[config.mk]
export PLATFORM = ihp-sg13g2
export DESIGN_NAME = uart_tx_arbiter
export DESIGN_NICKNAME = d
export VERILOG_FILES = /design/src/rtl/uart_tx_arbiter.sv
export SDC_FILE = /design/constraint.sdc
export NUM_CORES = 1
export LEC_CHECK = 0
export ABC_AREA = 1
export BUFFER_PORTS_ARGS = -buffer_cell sg13g2_buf_2
export CAP_MARGIN = 0
export CORE_MARGIN = 17
export CORE_UTILIZATION = 45
export DETAILED_ROUTE_END_ITERATION = 10
export MAX_ROUTING_LAYER = Metal4
export PLACE_DENSITY = 0.73
export SYNTH_ARGS = -nofsm -noshare
export SYNTH_HDL_FRONTEND = slang
export SYNTH_SLANG_ARGS = --single-unit
[constraint.sdc]
create_clock -name clk -period 1 [get_ports clk]
set_input_delay 0 -clock clk [delete_from_list [all_inputs] [get_ports clk]]
set_output_delay 0 -clock clk [all_outputs]
set_load 0.005 [all_outputs]
[src/rtl/uart_tx_arbiter.sv]
// Two-requester round-robin arbiter feeding a single UART transmitter.
// Define UART_ARB_LOCK_EN to hold the grant across a packet until its last byte.
module uart_tx_arbiter #(
  parameter int ACK_TIMEOUT = 15
) (
  input  logic       clk,
  input  logic       rst,
  input  logic       req0_valid,
  input  logic [7:0] req0_data,
  input  logic       req0_last,
  output logic       req0_ready,
  input  logic       req1_valid,
  input  logic [7:0] req1_data,
  input  logic       req1_last,
  output logic       req1_ready,
  input  logic       tx_busy,
  output logic       tx_start,
  output logic [7:0] tx_data,
  output logic [1:0] grant,
  output logic       err_timeout
);
  localparam int CW = $clog2(ACK_TIMEOUT + 1);

  typedef enum logic [1:0] {IDLE, START, WAIT_ACK, WAIT_DONE} state_t;

  state_t         r_state;
  logic           r_ptr;
  logic           r_armed;
  logic [CW-1:0]  r_cnt;
  logic           r_tx_start;
  logic [7:0]     r_tx_data;
  logic [1:0]     r_grant;
  logic           r_err;
  logic           r_lock;

  logic       w_elig0, w_elig1, w_accept, w_win, w_last;
  logic [7:0] w_data;

`ifdef UART_ARB_LOCK_EN
  logic r_lock_id;
  assign w_elig0 = req0_valid && (!r_lock || !r_lock_id);
  assign w_elig1 = req1_valid && (!r_lock ||  r_lock_id);
`else
  logic w_unused_last;
  assign w_unused_last = req0_last ^ req1_last;
  assign w_elig0 = req0_valid;
  assign w_elig1 = req1_valid;
`endif

  // r_armed keeps the first cycle after reset release from accepting.
  assign w_accept   = (r_state == IDLE) && r_armed && !tx_busy && (w_elig0 || w_elig1);
  assign w_win      = (w_elig0 && w_elig1) ? r_ptr : w_elig1;
  assign w_data     = w_win ? req1_data : req0_data;
  assign w_last     = w_win ? req1_last : req0_last;
  assign req0_ready = w_accept && !w_win;
  assign req1_ready = w_accept &&  w_win;

  assign tx_start    = r_tx_start;
  assign tx_data     = r_tx_data;
  assign grant       = r_grant;
  assign err_timeout = r_err;

  always_ff @(posedge clk or posedge rst) begin
    if (rst) begin
      r_state    <= IDLE;
      r_ptr      <= 1'b0;
      r_armed    <= 1'b0;
      r_cnt      <= '0;
      r_tx_start <= 1'b0;
      r_tx_data  <= 8'h00;
      r_grant    <= 2'b00;
      r_err      <= 1'b0;
      r_lock     <= 1'b0;
`ifdef UART_ARB_LOCK_EN
      r_lock_id  <= 1'b0;
`endif
    end else begin
      r_armed    <= 1'b1;
      r_tx_start <= 1'b0;
      r_err      <= 1'b0;
      case (r_state)
        IDLE: begin
          if (w_accept) begin
            r_tx_data  <= w_data;
            r_grant    <= w_win ? 2'b10 : 2'b01;
            r_tx_start <= 1'b1;
            r_state    <= START;
`ifdef UART_ARB_LOCK_EN
            // Pointer only moves once the packet is complete.
            if (w_last) begin
              r_lock <= 1'b0;
              r_ptr  <= !w_win;
            end else begin
              r_lock    <= 1'b1;
              r_lock_id <= w_win;
            end
`else
            r_ptr <= !w_win;
`endif
          end
        end
        START: begin
          r_cnt   <= '0;
          r_state <= WAIT_ACK;
        end
        WAIT_ACK: begin
          if (tx_busy) begin
            r_state <= WAIT_DONE;
          end else if (r_cnt == CW'(ACK_TIMEOUT - 1)) begin
            r_err   <= 1'b1;
            r_grant <= 2'b00;
            r_lock  <= 1'b0;
            r_cnt   <= '0;
            r_state <= IDLE;
          end else begin
            r_cnt <= r_cnt + 1'b1;
          end
        end
        WAIT_DONE: begin
          if (!tx_busy) begin
            r_state <= IDLE;
            if (!r_lock) r_grant <= 2'b00;
          end
        end
        default: r_state <= IDLE;
      endcase
    end
  end

  // Pure helper so the last-flag mux is always consumed.
  logic w_unused_lastsel;
  assign w_unused_lastsel = w_last;
endmodule
# Word level (Yosys, flattened, before mapping)
# Index checks and enable logic that the tools add are counted.
[word_totals]
reg_bits = 20
latchBits = 0
ramBits = 0
romBits = 0
in_bits = 23
elab_cells = 53
mem_count = 0
[op_classes]
addsub = 1
n_mul = 0
n_div = 0
n_lt_le_gt_ge = 0
eq_ne = 9
n_shift = 0
n_mux = 19
n_bitwise = 0
n_reduce_logical = 16
[op_table]
columns = ["cell", "count"]
rows = [
  ["$mux 2", 7],
  ["$mux 4", 2],
  ["$mux 8", 1],
  ["$ne 2x2->1 const B", 4],
  ["$pmux 2 s4", 1],
  ["$pmux 4 s2", 1],
  ["$logic_and 1x1->1", 6],
  ["$mux 1", 6],
  ["$pmux 2 s3", 1],
  ["$reduce_and 5->1", 1],
  ["$add 4x1->4 const B", 1],
  ["$eq 2x2->1 const B", 2],
  ["$eq 4x4->1 const B", 1],
  ["$reduce_and 2->1", 2],
  ["$ne 3x3->1 const B", 1],
  ["$reduce_and 3->1", 1],
  ["$reduce_bool 3->1", 1],
  ["$eq 2x1->1 const B", 1],
  ["$logic_not 1->1", 2],
  ["$logic_not 2->1", 1],
  ["$reduce_bool 2->1", 1],
  ["$logic_or 1x1->1", 1],
]

# Logic depth before layout (Yosys ltp)
# Gate-level depths: netlist of run 1.
[logic_depth]
depth_word = 6
depth_mapped = 9
ltp_nobuf = 9

# Worst setup path after synthesis of run 1
# Ideal clock, no wire load.
[synth_path]
path_type = "reg2reg"
startpoint = "register r_state[0]"
endpoint = "register r_tx_data[0], in the netlist tx_data[0]"
setup_ps = 119
t_arrival_ps = 695
path_slack_ps = 186
stages_incl_launch_ff = 9
path_buffers = 1
cell_sequence = "dfrbpq_1 inv_2 nand2_2 inv_1 nand2_2 buf_8 nor2_2 nand2_1 nand3_1"
[synth_between]
elab_chain_len = 5
[synth_rtl]
columns = ["element", "line", "text"]
rows = [
  ["start, declared", "26", "state_t r_state;"],
  ["start signal, assigned", "65", "r_state <= IDLE;"],
  ["start signal, assigned", "87", "r_state <= START;"],
  ["start signal, assigned", "104", "r_state <= WAIT_ACK;"],
  ["$logic_not 2->1 *", "51, 81", ""],
  ["$logic_and 1x1->1 (3 in series)", "51", "assign w_accept = (r_state == IDLE) && r_armed && !tx_busy && (w_elig0 || w_elig1);"],
  ["$reduce_and 2->1 (no source line) *", "--", ""],
  ["end signal, assigned", "84", "r_tx_data <= w_data;"],
  ["end, declared", "31", "logic [7:0] r_tx_data;"],
]
# Mark *: on every way between the ends. The rest lies on a longest branch, timed or not.
# A chain may end at the register's enable or synchronous reset.

# Worst setup path in the final report of run 1
[layout_path]
startpoint = "register r_state[0]"
endpoint = "output req0_ready"
[layout_between]
elab_chain_len = 5
[layout_rtl]
columns = ["element", "line", "text"]
rows = [
  ["$logic_not 2->1", "51", ""],
  ["$logic_and 1x1->1 (3 in series)", "51", ""],
  ["$logic_and 1x1->1", "55", "assign req0_ready = w_accept && !w_win;"],
  ["end, declared", "11", "output logic req0_ready,"],
]
# No other way between the ends.

==> summary.md, run 1 <==
| Metric | Value |
|---|---|
| Fin cells | `173` |
| Worst setup SP type | `register` |
| R2r startpoint | `r_state[1]` |
| DR pass1 iterations | `4` |
| Syn nets | `135` |
| Root buf cell | `buf_2` |
| VDD IR max | `6.01 mV` |
| Leakage | `0.0847 uW` |
| Ports | `37` |
| Die X | `96.2 um` |
| FF/Latch Area | `983 um^2` |
| Crit path max fanout | `7` |
| GRT Total Usage | `0.0779` |
| Vias in the first global route | `918` |
| CP endpoint | `req0_ready` |
| Fraction of layout cells with a size suffix above 1 | `0.347` |
| Yosys reg bits | `20` |
| Initial core utilization | `0.497` |
| XOR/XNOR Fraction of Synth Area | `0.00832` |
| Core footprint | `0.00351 mm^2` |
| Post-synthesis mux area share | `0` |
| Final antenna-violating net count | `0` |
| Status | `complete, no violations` |
| Syn_area_per_cell | `15.6 um^2` |
| Total CTS buffers | `5` |
| PD cells | `1060 mW/mm^2` |
| N_taps | `0` |
| Vias | `912` |
| Initial DRC Count | `57` |
| Post-layout nets | `198` |
| Worst slew pin tran | `204 ps` |
| Clock slew at reported path FFs | `60 ps` |
| Syn Std Cell Area | `0.00174 mm^2` |
| Library cells used by synthesis | `18` |
| Critical-path top delay cell | `dfrbpq_2` |
| Max incr delay on CP | `210 ps` |
| FILL cells | `176` |
| Design area | `0.00241 mm^2` |
| Worst EP required | `1000 ps` |
| Final Setup Violations | `0` |
| Reg2reg path depth | `8` |
| WS Path Type | `register to output port` |
| Routed wire length | `3810 um` |
| Total power draw | `2560 uW` |
| Slew Limit Headroom | `0.918` |
| Hpwl dp | `2720 um` |
| WL/cell | `22.0 um` |
| Post-synthesis simple-gate area fraction | `0.297` |
| Final Skew | `4.18 ps` |
| Mapped Cells | `112` |
| Port Buf Inserts | `34` |
| Chip Height | `96.2 um` |
| Global-route wire length before repair | `5470 um` |
| Reg2reg end | `grant[0]` |
| CTS max path bufs | `2` |
| RSZ-0062 raised after global routing | `yes` |
| Yosys warns | `1` |
| Routability cong. | `0.583` |
| Fmax | `1090 MHz` |
| Fin. Hold Viols | `0` |
| Worst reg-to-reg setup slack | `100 ps` |
| Max Cap Viol | `0` |
| # DRC | `0` |
| Via/cell ratio | `5.27` |
| Crit path launch | `r_state[0]` |
| Register area share after synthesis | `0.562` |
| Largest family of logic cells by synthesized area | `simple AND/OR/NAND/NOR gates` |
| CTS tree | `built` |
| Final core utilization | `0.687` |
| Total die area | `0.00926 mm^2` |
| Area Overhead vs Synth | `38.4%` |
| Antenna Cells | `0` |
| Site Rows | `15` |
| Max-fanout violation count | `0` |
| Placed insts | `152` |
| Final min period | `916 ps` |
| Skew-Pair Late Insertion Delay | `190 ps` |
| Worst EP arrival | `920 ps` |
| Largest net degree at the start of global routing | `9` |
| Initial antenna violation count | `0` |
| Clock sink total | `20` |
| Critical path, cell by cell | `inv_2 > nand2_2 > inv_2 > nand2_2 > inv_2 > nand2_2 > inv_4 > buf_8 > buf_2` |
| Period utilization | `0.916` |
| H-tree levels | `2` |
| Area fraction in compound gates after synthesis | `0.0645` |
| Min-Delay Path Class | `input pin to register` |
| Crit end category | `output port` |
| Slew Limit Fails | `0` |
| DP Area | `0.00210 mm^2` |
| Hold Slack | `16.2 ps` |
| Multi-input logic area | `662 um^2` |
| Grt ovf | `0` |
## power breakdown
group | switching, uW | internal [uW]
clock | 161 | 99.5
sequential | 118 | 1490
combinational | 351 | 345
## per-stage QoR
stage | setup TNS [ps] | setup slack [ps]
2_1_floorplan | 0 | 186
3_3_place_gp | 0 | 97.0
3_5_place_dp | 0 | 47.3
4_1_cts | 0 | 5.22
5_1_grt | -12.2 | -12.2
6_report | 0 | 83.5
## cell usage after synthesis
master	n	area, um^2
inv_2	3	21.8
dfrbpq_1	20	980
nand3_1	13	118
nor2_2	2	21.8
o21ai_1	5	45.4
buf_8	1	23.6
and2_1	1	9.07
a21o_1	1	12.7
nand2_1	37	269
nor2b_1	2	18.1
inv_8	1	18.1
a21oi_1	6	54.4
inv_1	9	49.0
xnor2_1	1	14.5
nor2_1	4	29.0
nor3_1	1	9.07
nand2_2	4	43.5
tiehi	1	7.26
## cells by family (layout without fill, tap and decap cells)
kind of cell | count (synthesis) | in the layout
buffers and inverters | 14 | 75
other | 1 | 1
DFF | 20 | 20
xor gates and xnor gates | 1 | 1
and+or+nand+nor | 64 | 64
AOI/OAI and AO/OA | 12 | 12
## worst max-delay path, delay by kind of cell, from the launching register on
family / cells / cell delay (ps)
buffers and inverters: 6 / 330
AND/OR/NAND/NOR: 3 / 210
flip-flops: 1 / 210
## routing by layer
layer / vias up / wire length (um) / GRT usage
Metal5: - / 0 / -
Metal4: 0 / 98 / 0.00478
Metal3: 15 / 1530 / 0.0894
Metal2: 408 / 2190 / 0.136
Metal1: 489 / - / -
## flip-flops by register name, indices dropped and copies added, names as in the netlist
signal       count
err_timeout      1
r_ptr            1
tx_start         1
r_cnt            4
r_armed          1
r_state          2
grant            2
tx_data          8
## cell type report
class                           instances  share of cell area
Tie cell                                1             0.00301
Inverter                               13              0.0398
Clock buffer                            5              0.0188
Multi-Input combinational cell         77               0.274
Timing Repair Buffer                   57               0.256
Sequential cell                        20               0.408
## how the worst min path moves through the flow
stage	startpoint	to	slack [ps]	cells past startpoint
after floorplan	req0_data[0]	tx_data[0]	120	2
after global placement	req0_data[3]	tx_data[3]	190	3
after detailed placement	req0_data[3]	tx_data[3]	190	3
after global routing	req1_data[4]	tx_data[4]	2	3
after CTS	req0_data[2]	tx_data[2]	3	3
final	req1_data[4]	tx_data[4]	20	3
## timing repair
| item | in CTS | in global routing |
|---|---|---|
| hold buffers | 7 | 5 |
| hold endpoints to repair | 4 | 4 |
| resized for setup | 2 | 9 |
| setup endpoints to repair | 1 | 9 |
| setup buffers | 0 | 4 |
| pin swaps | 0 | 1 |
## cells in the final DEF (no fill, tap or decap), drive strengths merged
master,n
nand2,41
tiehi,1
buf,50
dlygate4sd3,12
a21oi,6
nor2b,2
nand3,13
inv,13
dfrbpq,20
a21o,1
nor2,6
o21ai,5
nor3,1
and2,1
xnor2,1
Power figures use the tool's default switching activity.
==> run 2: changes to the inputs <==
Settings changed: CORE_AREA set to 17 17 80 83, CORE_MARGIN 17 to unset, CORE_UTILIZATION 45 to unset, DIE_AREA set to 0 0 97 100, SLEW_MARGIN set to 20.
==> summary.md, run 2 (synthesis gave the netlist of run 1 again) <==
| Metric | Value |
|---|---|
| Status | `complete, no violations` |
| Final Setup Violations | `0 (unchanged)` |
| Global-route wire length before repair | `5670 um (+3.5%)` |
| WL/cell | `20.8 um (-5.6%)` |
| Min-Delay Path Class | `input pin to register` |
| Initial antenna violation count | `0 (unchanged)` |
| Worst setup SP type | `register` |
| Commonest non-fill, non-tap cell in the layout | `buf_2` |
| Routability cong. | `0.722 (+24%)` |
| Grt Metal4 use | `0 (-0.00478)` |
| Max reg flops | `8 (unchanged)` |
| VDD IR max | `13.6 mV (+130%)` |
| GRT busiest layer | `Metal2` |
| Fin. Hold Viols | `0 (unchanged)` |
| Final min period | `907 ps (-9.94 ps)` |
| Vias | `925 (+1.4%)` |
| Initial core utilization | `0.462 (-0.0346)` |
| Fraction of layout cells with a size suffix above 1 | `0.339 (-0.00774)` |
| Worst EP required | `1000 ps (about the same)` |
| Period utilization | `0.907 (-0.00994)` |
| Worst reg-to-reg setup slack | `100 ps (about the same)` |
| Leakage | `0.104 uW (+23%)` |
| DP Worst Slack | `41.8 ps (-5.51 ps)` |
| Max-fanout violation count | `0 (unchanged)` |
| Design area | `0.00244 mm^2 (+1.1%)` |
| WS Path Type | `register to output port` |
| Crit end category | `output port` |
| Site Rows | `16 (+1)` |
| Initial DRC Count | `55 (-3.5%)` |
| # DRC | `0 (unchanged)` |
| PD cells | `1040 mW/mm^2 (-1.9%)` |
| Metal2 Wirelength | `1800 um (-18%)` |
| Clock sink total | `20 (unchanged)` |
| Crit path max fanout | `8 (+1)` |
| Die X | `97 um (+0.78%)` |
| CTS max path bufs | `2 (unchanged)` |
| Total CTS buffers | `5 (unchanged)` |
| Fmax | `1100 MHz (+1.1%)` |
| Final core utilization | `0.646 (-0.0412)` |
| Clock slew at reported path FFs | `60 ps (about the same)` |
| Skew-Pair Late Insertion Delay | `190 ps (about the same)` |
| R2r startpoint | `r_cnt[2]` |
| Final Skew | `4.97 ps (+0.786 ps)` |
| Metal3 global-route usage | `0.0877 (-0.00167)` |
| Most frequent cells in the layout | `buf_2, nand2_1, dfrbpq_1` |
| Total die area | `0.00970 mm^2 (+4.7%)` |
| H-tree levels | `2 (unchanged)` |
| Setup TNS Final | `0 ps (unchanged)` |
| GRT Total Usage | `0.0808 (+0.00289)` |
| N_taps | `0 (unchanged)` |
| Ports | `37 (unchanged)` |
| Final antenna-violating net count | `0 (unchanged)` |
| Routed wl Metal4 | `165 um (+68%)` |
| CP endpoint | `req0_ready` |
| Slew Limit Headroom | `0.935 (+0.0164)` |
| Slew Limit Fails | `0 (unchanged)` |
| Post-layout nets | `199 (+0.51%)` |
| Worst slew pin tran | `163 ps (-41.0 ps)` |
| Vias in the first global route | `936 (+2.0%)` |
| Setup WS post-layout | `93.5 ps (+9.94 ps)` |
| Core footprint | `0.00377 mm^2 (+7.5%)` |
| Area Overhead vs Synth | `39.9%` |
| Chip Height | `100 um (+3.9%)` |
| GR Util Metal2 | `0.152 (+0.0163)` |
| RSZ-0062 raised after global routing | `no` |
| Grt ovf | `0 (unchanged)` |
| DR pass1 iterations | `4 (unchanged)` |
| DP Area | `0.00210 mm^2 (+0.35%)` |
| Hpwl dp | `2610 um (-4.1%)` |
| Port Buf Inserts | `34 (unchanged)` |
| CTS tree | `built` |
| Max Cap Viol | `0 (unchanged)` |
| Crit path launch | `r_state[0]` |
| Via/cell ratio | `5.32 (+0.84%)` |
| Reg2reg path depth | `7 (-1)` |
| Worst EP arrival | `910 ps (about the same)` |
| Largest net degree at the start of global routing | `9 (unchanged)` |
| Root buf cell | `buf_2` |
| Antenna Cells | `0 (unchanged)` |
| Reg2reg end | `grant[1]` |
| Routed wire length | `3620 um (-5.0%)` |
| Metal3 Routed Length | `1660 um (+8.6%)` |
==> run 2: cell count changes in the layout (fill, tap and decap cells not counted), sizes merged <==
cell / change
buf: -2
dlygate4sd3: +3
==> run 2: worst min path at each step <==
| stage | from | endpoint | cells after the start |
|---|---|---|---|
| global route | req1_data[0] | tx_data[0] | 3 |
| floorplan | req0_data[0] | tx_data[0] | 2 |
| CTS | req1_data[0] | tx_data[0] | 3 |
| finish | req1_data[0] | tx_data[0] | 3 |
| global placement | req0_data[7] | tx_data[7] | 3 |
| detailed placement | req0_data[1] | tx_data[1] | 3 |
==> run 2: worst max-delay path, stage by stage (launching register included) <==
cell and delay (ps):
dfrbpq_2 210, inv_2 40, nand2_2 60, inv_2 30, nand2_2 80, inv_2 50, nand2_2 60, inv_4 40
buf_8 80, buf_2 70
==> run 2: report_power, final <==
| group | internal [uW] | total (uW) | switching (uW) |
|---|---|---|---|
| clock network | 99.3 | 254 | 155 |
| registers | 1490 | 1610 | 119 |
| logic | 343 | 676 | 333 |
| total | 1930 | 2540 | 607 |
==> run 2: cell type report <==
cell class	count	area (um^2)
Inverter	13	99.8
Tie cell	1	7.26
Timing Repair Buffer	58	644
Multi-Input combinational cell	77	659
Clock buffer	5	45.4
Fill cell	180	1340
Sequential cell	20	983
==> run 2: layer usage <==
layer,up-vias,share of wire
Metal3,27,0.46
Metal4,0,0.046
Metal2,405,0.50
Metal5,-,0
Metal1,493,-
==> run 2: stage by stage <==
step | instances | hold WS [ps] | power [uW]
2_1_floorplan | 112 | 117 | 1960
4_1_cts | 170 | 1.36 | 2520
3_5_place_dp | 152 | 190 | 2240
6_report | 174 | 14.6 | 2540
3_3_place_gp | 152 | 184 | 2220
5_1_grt | 174 | 1.26 | 2690
==> run 2: what timing repair did <==
action                                 CTS  global route
resized for setup                        0             9
hold buffers                            13             2
endpoints found under the hold margin    8             2
setup buffers                            0             2
setup endpoints to repair                0            11
==> run 3: changes to the inputs <==
Clock period 1 ns to 0.87 ns, I/O delays scaled along.
==> summary.md, run 3 (synthesis gave the netlist of run 1 again) <==
| Metric | Value |
|---|---|
| Chip Height | `100 um (unchanged)` |
| Total die area | `0.00970 mm^2 (unchanged)` |
| Routability cong. | `0.725 (+0.49%)` |
| DR pass1 iterations | `4 (unchanged)` |
| Metal2 Wirelength | `2170 um (+20%)` |
| Worst EP required | `870 ps (-130 ps)` |
| RSZ-0062 raised after global routing | `yes` |
| Final Setup Violations | `12 (+12)` |
| Crit end category | `output port` |
| CTS max path bufs | `2 (unchanged)` |
| GRT Total Usage | `0.0836 (+0.00282)` |
| WS Path Type | `register to output port` |
| Switching share of power | `0.254 (+0.0147)` |
| Min-Delay Path Class | `input pin to register` |
| CTS tree | `built` |
| DP Worst Slack | `-3.87 ps (-45.7 ps)` |
| Site Rows | `16 (unchanged)` |
| Part of the power in registers | `0.593 (-0.041)` |
| Power share of the clock group | `0.097 (-0.003)` |
| Root buf cell | `buf_2` |
| Fmax | `1090 MHz` |
| Final Skew | `9.05 ps (+4.09 ps)` |
| Skew-Pair Late Insertion Delay | `200 ps (about the same)` |
| Routed wl Metal4 | `149 um (-9.7%)` |
| Slew Limit Fails | `0 (unchanged)` |
| Period utilization | `1.06` |
| Reg2reg end | `tx_data[3]` |
| Critical path, cell by cell | `inv_2 > nand2_2 > inv_2 > nand2_2 > buf_2 > nor2_2 > buf_8 > buf_8` |
| Ports | `37 (unchanged)` |
| Crit path max fanout | `8 (unchanged)` |
| Metal3 Routed Length | `1670 um (+0.66%)` |
| Core footprint | `0.00377 mm^2 (unchanged)` |
| Vias in the first global route | `983 (+5.0%)` |
| Final antenna-violating net count | `0 (unchanged)` |
| Crit path launch | `r_state[1]` |
| Hpwl dp | `2870 um (+10%)` |
| Setup WS post-layout | `-48.6 ps (-142 ps)` |
| Area Overhead vs Synth | `49.1%` |
| Logic pwr share | `0.310 (+0.044)` |
| Grt ovf | `0 (unchanged)` |
| H-tree levels | `2 (unchanged)` |
| Total CTS buffers | `5 (unchanged)` |
| Routed wire length | `3980 um (+10%)` |
| Fin cells | `186 (+6.9%)` |
| Power Internal | `2300 uW (+19%)` |
| WL/cell | `21.4 um (+3.0%)` |
| Worst setup SP type | `register` |
| Initial DRC Count | `30 (-45%)` |
| Critical-path top delay cell | `dfrbpq_2` |
| Failing checks | `negative setup slack` |
| Largest net degree at the start of global routing | `9 (unchanged)` |
| Fin. Hold Viols | `0 (unchanged)` |
| Clock sink total | `20 (unchanged)` |
| Worst slew pin tran | `163 ps (+0.170 ps)` |
| Switching power | `784 uW (+29%)` |
| Initial antenna violation count | `0 (unchanged)` |
| Hold Slack | `5.16 ps (-9.43 ps)` |
| # DRC | `0 (unchanged)` |
| Placed insts | `158 (+3.9%)` |
| Via/cell ratio | `5.15 (-3.1%)` |
| Most frequent cells in the layout | `buf_2, nand2_1, dfrbpq_1` |
| Leakage | `0.0969 uW (-6.7%)` |
| Port Buf Inserts | `34 (unchanged)` |
| Reg2reg path depth | `9 (+2)` |
| Fraction of layout cells with a size suffix above 1 | `0.371 (+0.0319)` |
| Antenna Cells | `0 (unchanged)` |
| Vias | `958 (+3.6%)` |
| VDD IR max | `16.3 mV (+20%)` |
| PD cells | `1190 mW/mm^2 (+14%)` |
| Slew Limit Headroom | `0.935 (about the same)` |
| CP endpoint | `req1_ready` |
| Clock slew at reported path FFs | `60 ps (about the same)` |
| Final min period | `919 ps` |
| Post-layout nets | `211 (+6.0%)` |
| Global-route wire length before repair | `6050 um (+6.7%)` |
| Max reg flops | `8 (unchanged)` |
| Max Cap Viol | `0 (unchanged)` |
| N_taps | `0 (unchanged)` |
| Max incr delay on CP | `210 ps (about the same)` |
| Initial core utilization | `0.462 (unchanged)` |
| Max-fanout violation count | `0 (unchanged)` |
| Setup TNS Final | `-382 ps (-382 ps)` |
| Die X | `97 um (unchanged)` |
| Status | `finished with violations` |
| R2r startpoint | `r_state[1]` |
| Commonest non-fill, non-tap cell in the layout | `buf_2` |
| Worst EP arrival | `920 ps (about the same)` |
| Worst reg-to-reg setup slack | `-40 ps (-140 ps)` |
[run 3: cell count changes in the layout (fill, tap and decap cells not counted), sizes merged]
cell         before  now
buf              48   61
dlygate4sd3      15   14
[run 3: power by group through the flow]
stage | Combinational (uW) | Clock (uW) | Sequential (uW)
6_report | 958 | 299 | 1830
3_5_place_dp | 797 | 0 | 1840
3_3_place_gp | 756 | 0 | 1830
5_1_grt | 1070 | 349 | 1850
4_1_cts | 865 | 309 | 1830
2_1_floorplan | 416 | 0 | 1840
[run 3: layout make-up]
cell class / count / area [um^2]
tie cells: 1 / 7.26
multi-input cells: 77 / 682
clock buffers: 5 / 45.4
flip-flops and latches: 20 / 983
repair buffers: 70 / 784
fillers: 171 / 1170
inverters: 13 / 98.0
[run 3: metrics by stage]
stage / cell area [um^2] / util / total power (uW)
after global placement: 2160 / 0.572 / 2590
after floorplan: 1740 / - / 2250
final: 2600 / 0.689 / 3090
after detailed placement: 2160 / 0.572 / 2630
after CTS: 2450 / 0.649 / 3000
after global routing: 2600 / 0.689 / 3280
[run 3: worst max-delay path, delay by kind of cell, from the launching register on]
family	cells	cell delay [ps]
buffers and inverters	5	320
AND/OR/NAND/NOR	3	190
flip-flops	1	210
[run 3: worst min path at each step]
stage	endpoint	slack [ps]	cells past startpoint	from
after global routing	tx_data[6]	-5	3	req1_data[6]
after detailed placement	tx_data[1]	190	3	req0_data[1]
after global placement	tx_data[7]	180	3	req0_data[7]
after CTS	tx_data[4]	1	3	req0_data[4]
final	tx_data[6]	5	3	req1_data[6]
after floorplan	tx_data[0]	120	2	req0_data[0]
[run 3: repair_timing]
| item | in CTS | in global routing |
|---|---|---|
| setup endpoints to repair | 14 | 17 |
| endpoints found under the hold margin | 8 | 3 |
| setup buffers | 3 | 6 |
| pin swaps | 1 | 4 |
| gates resized for setup | 10 | 11 |
| hold buffers | 11 | 3 |
[run 3: per-layer routing]
metal	part of all wire	global-route usage	up-vias
Metal5	0	-	-
Metal3	0.42	0.0904	33
Metal4	0.037	0	0
Metal1	-	-	517
Metal2	0.54	0.158	408
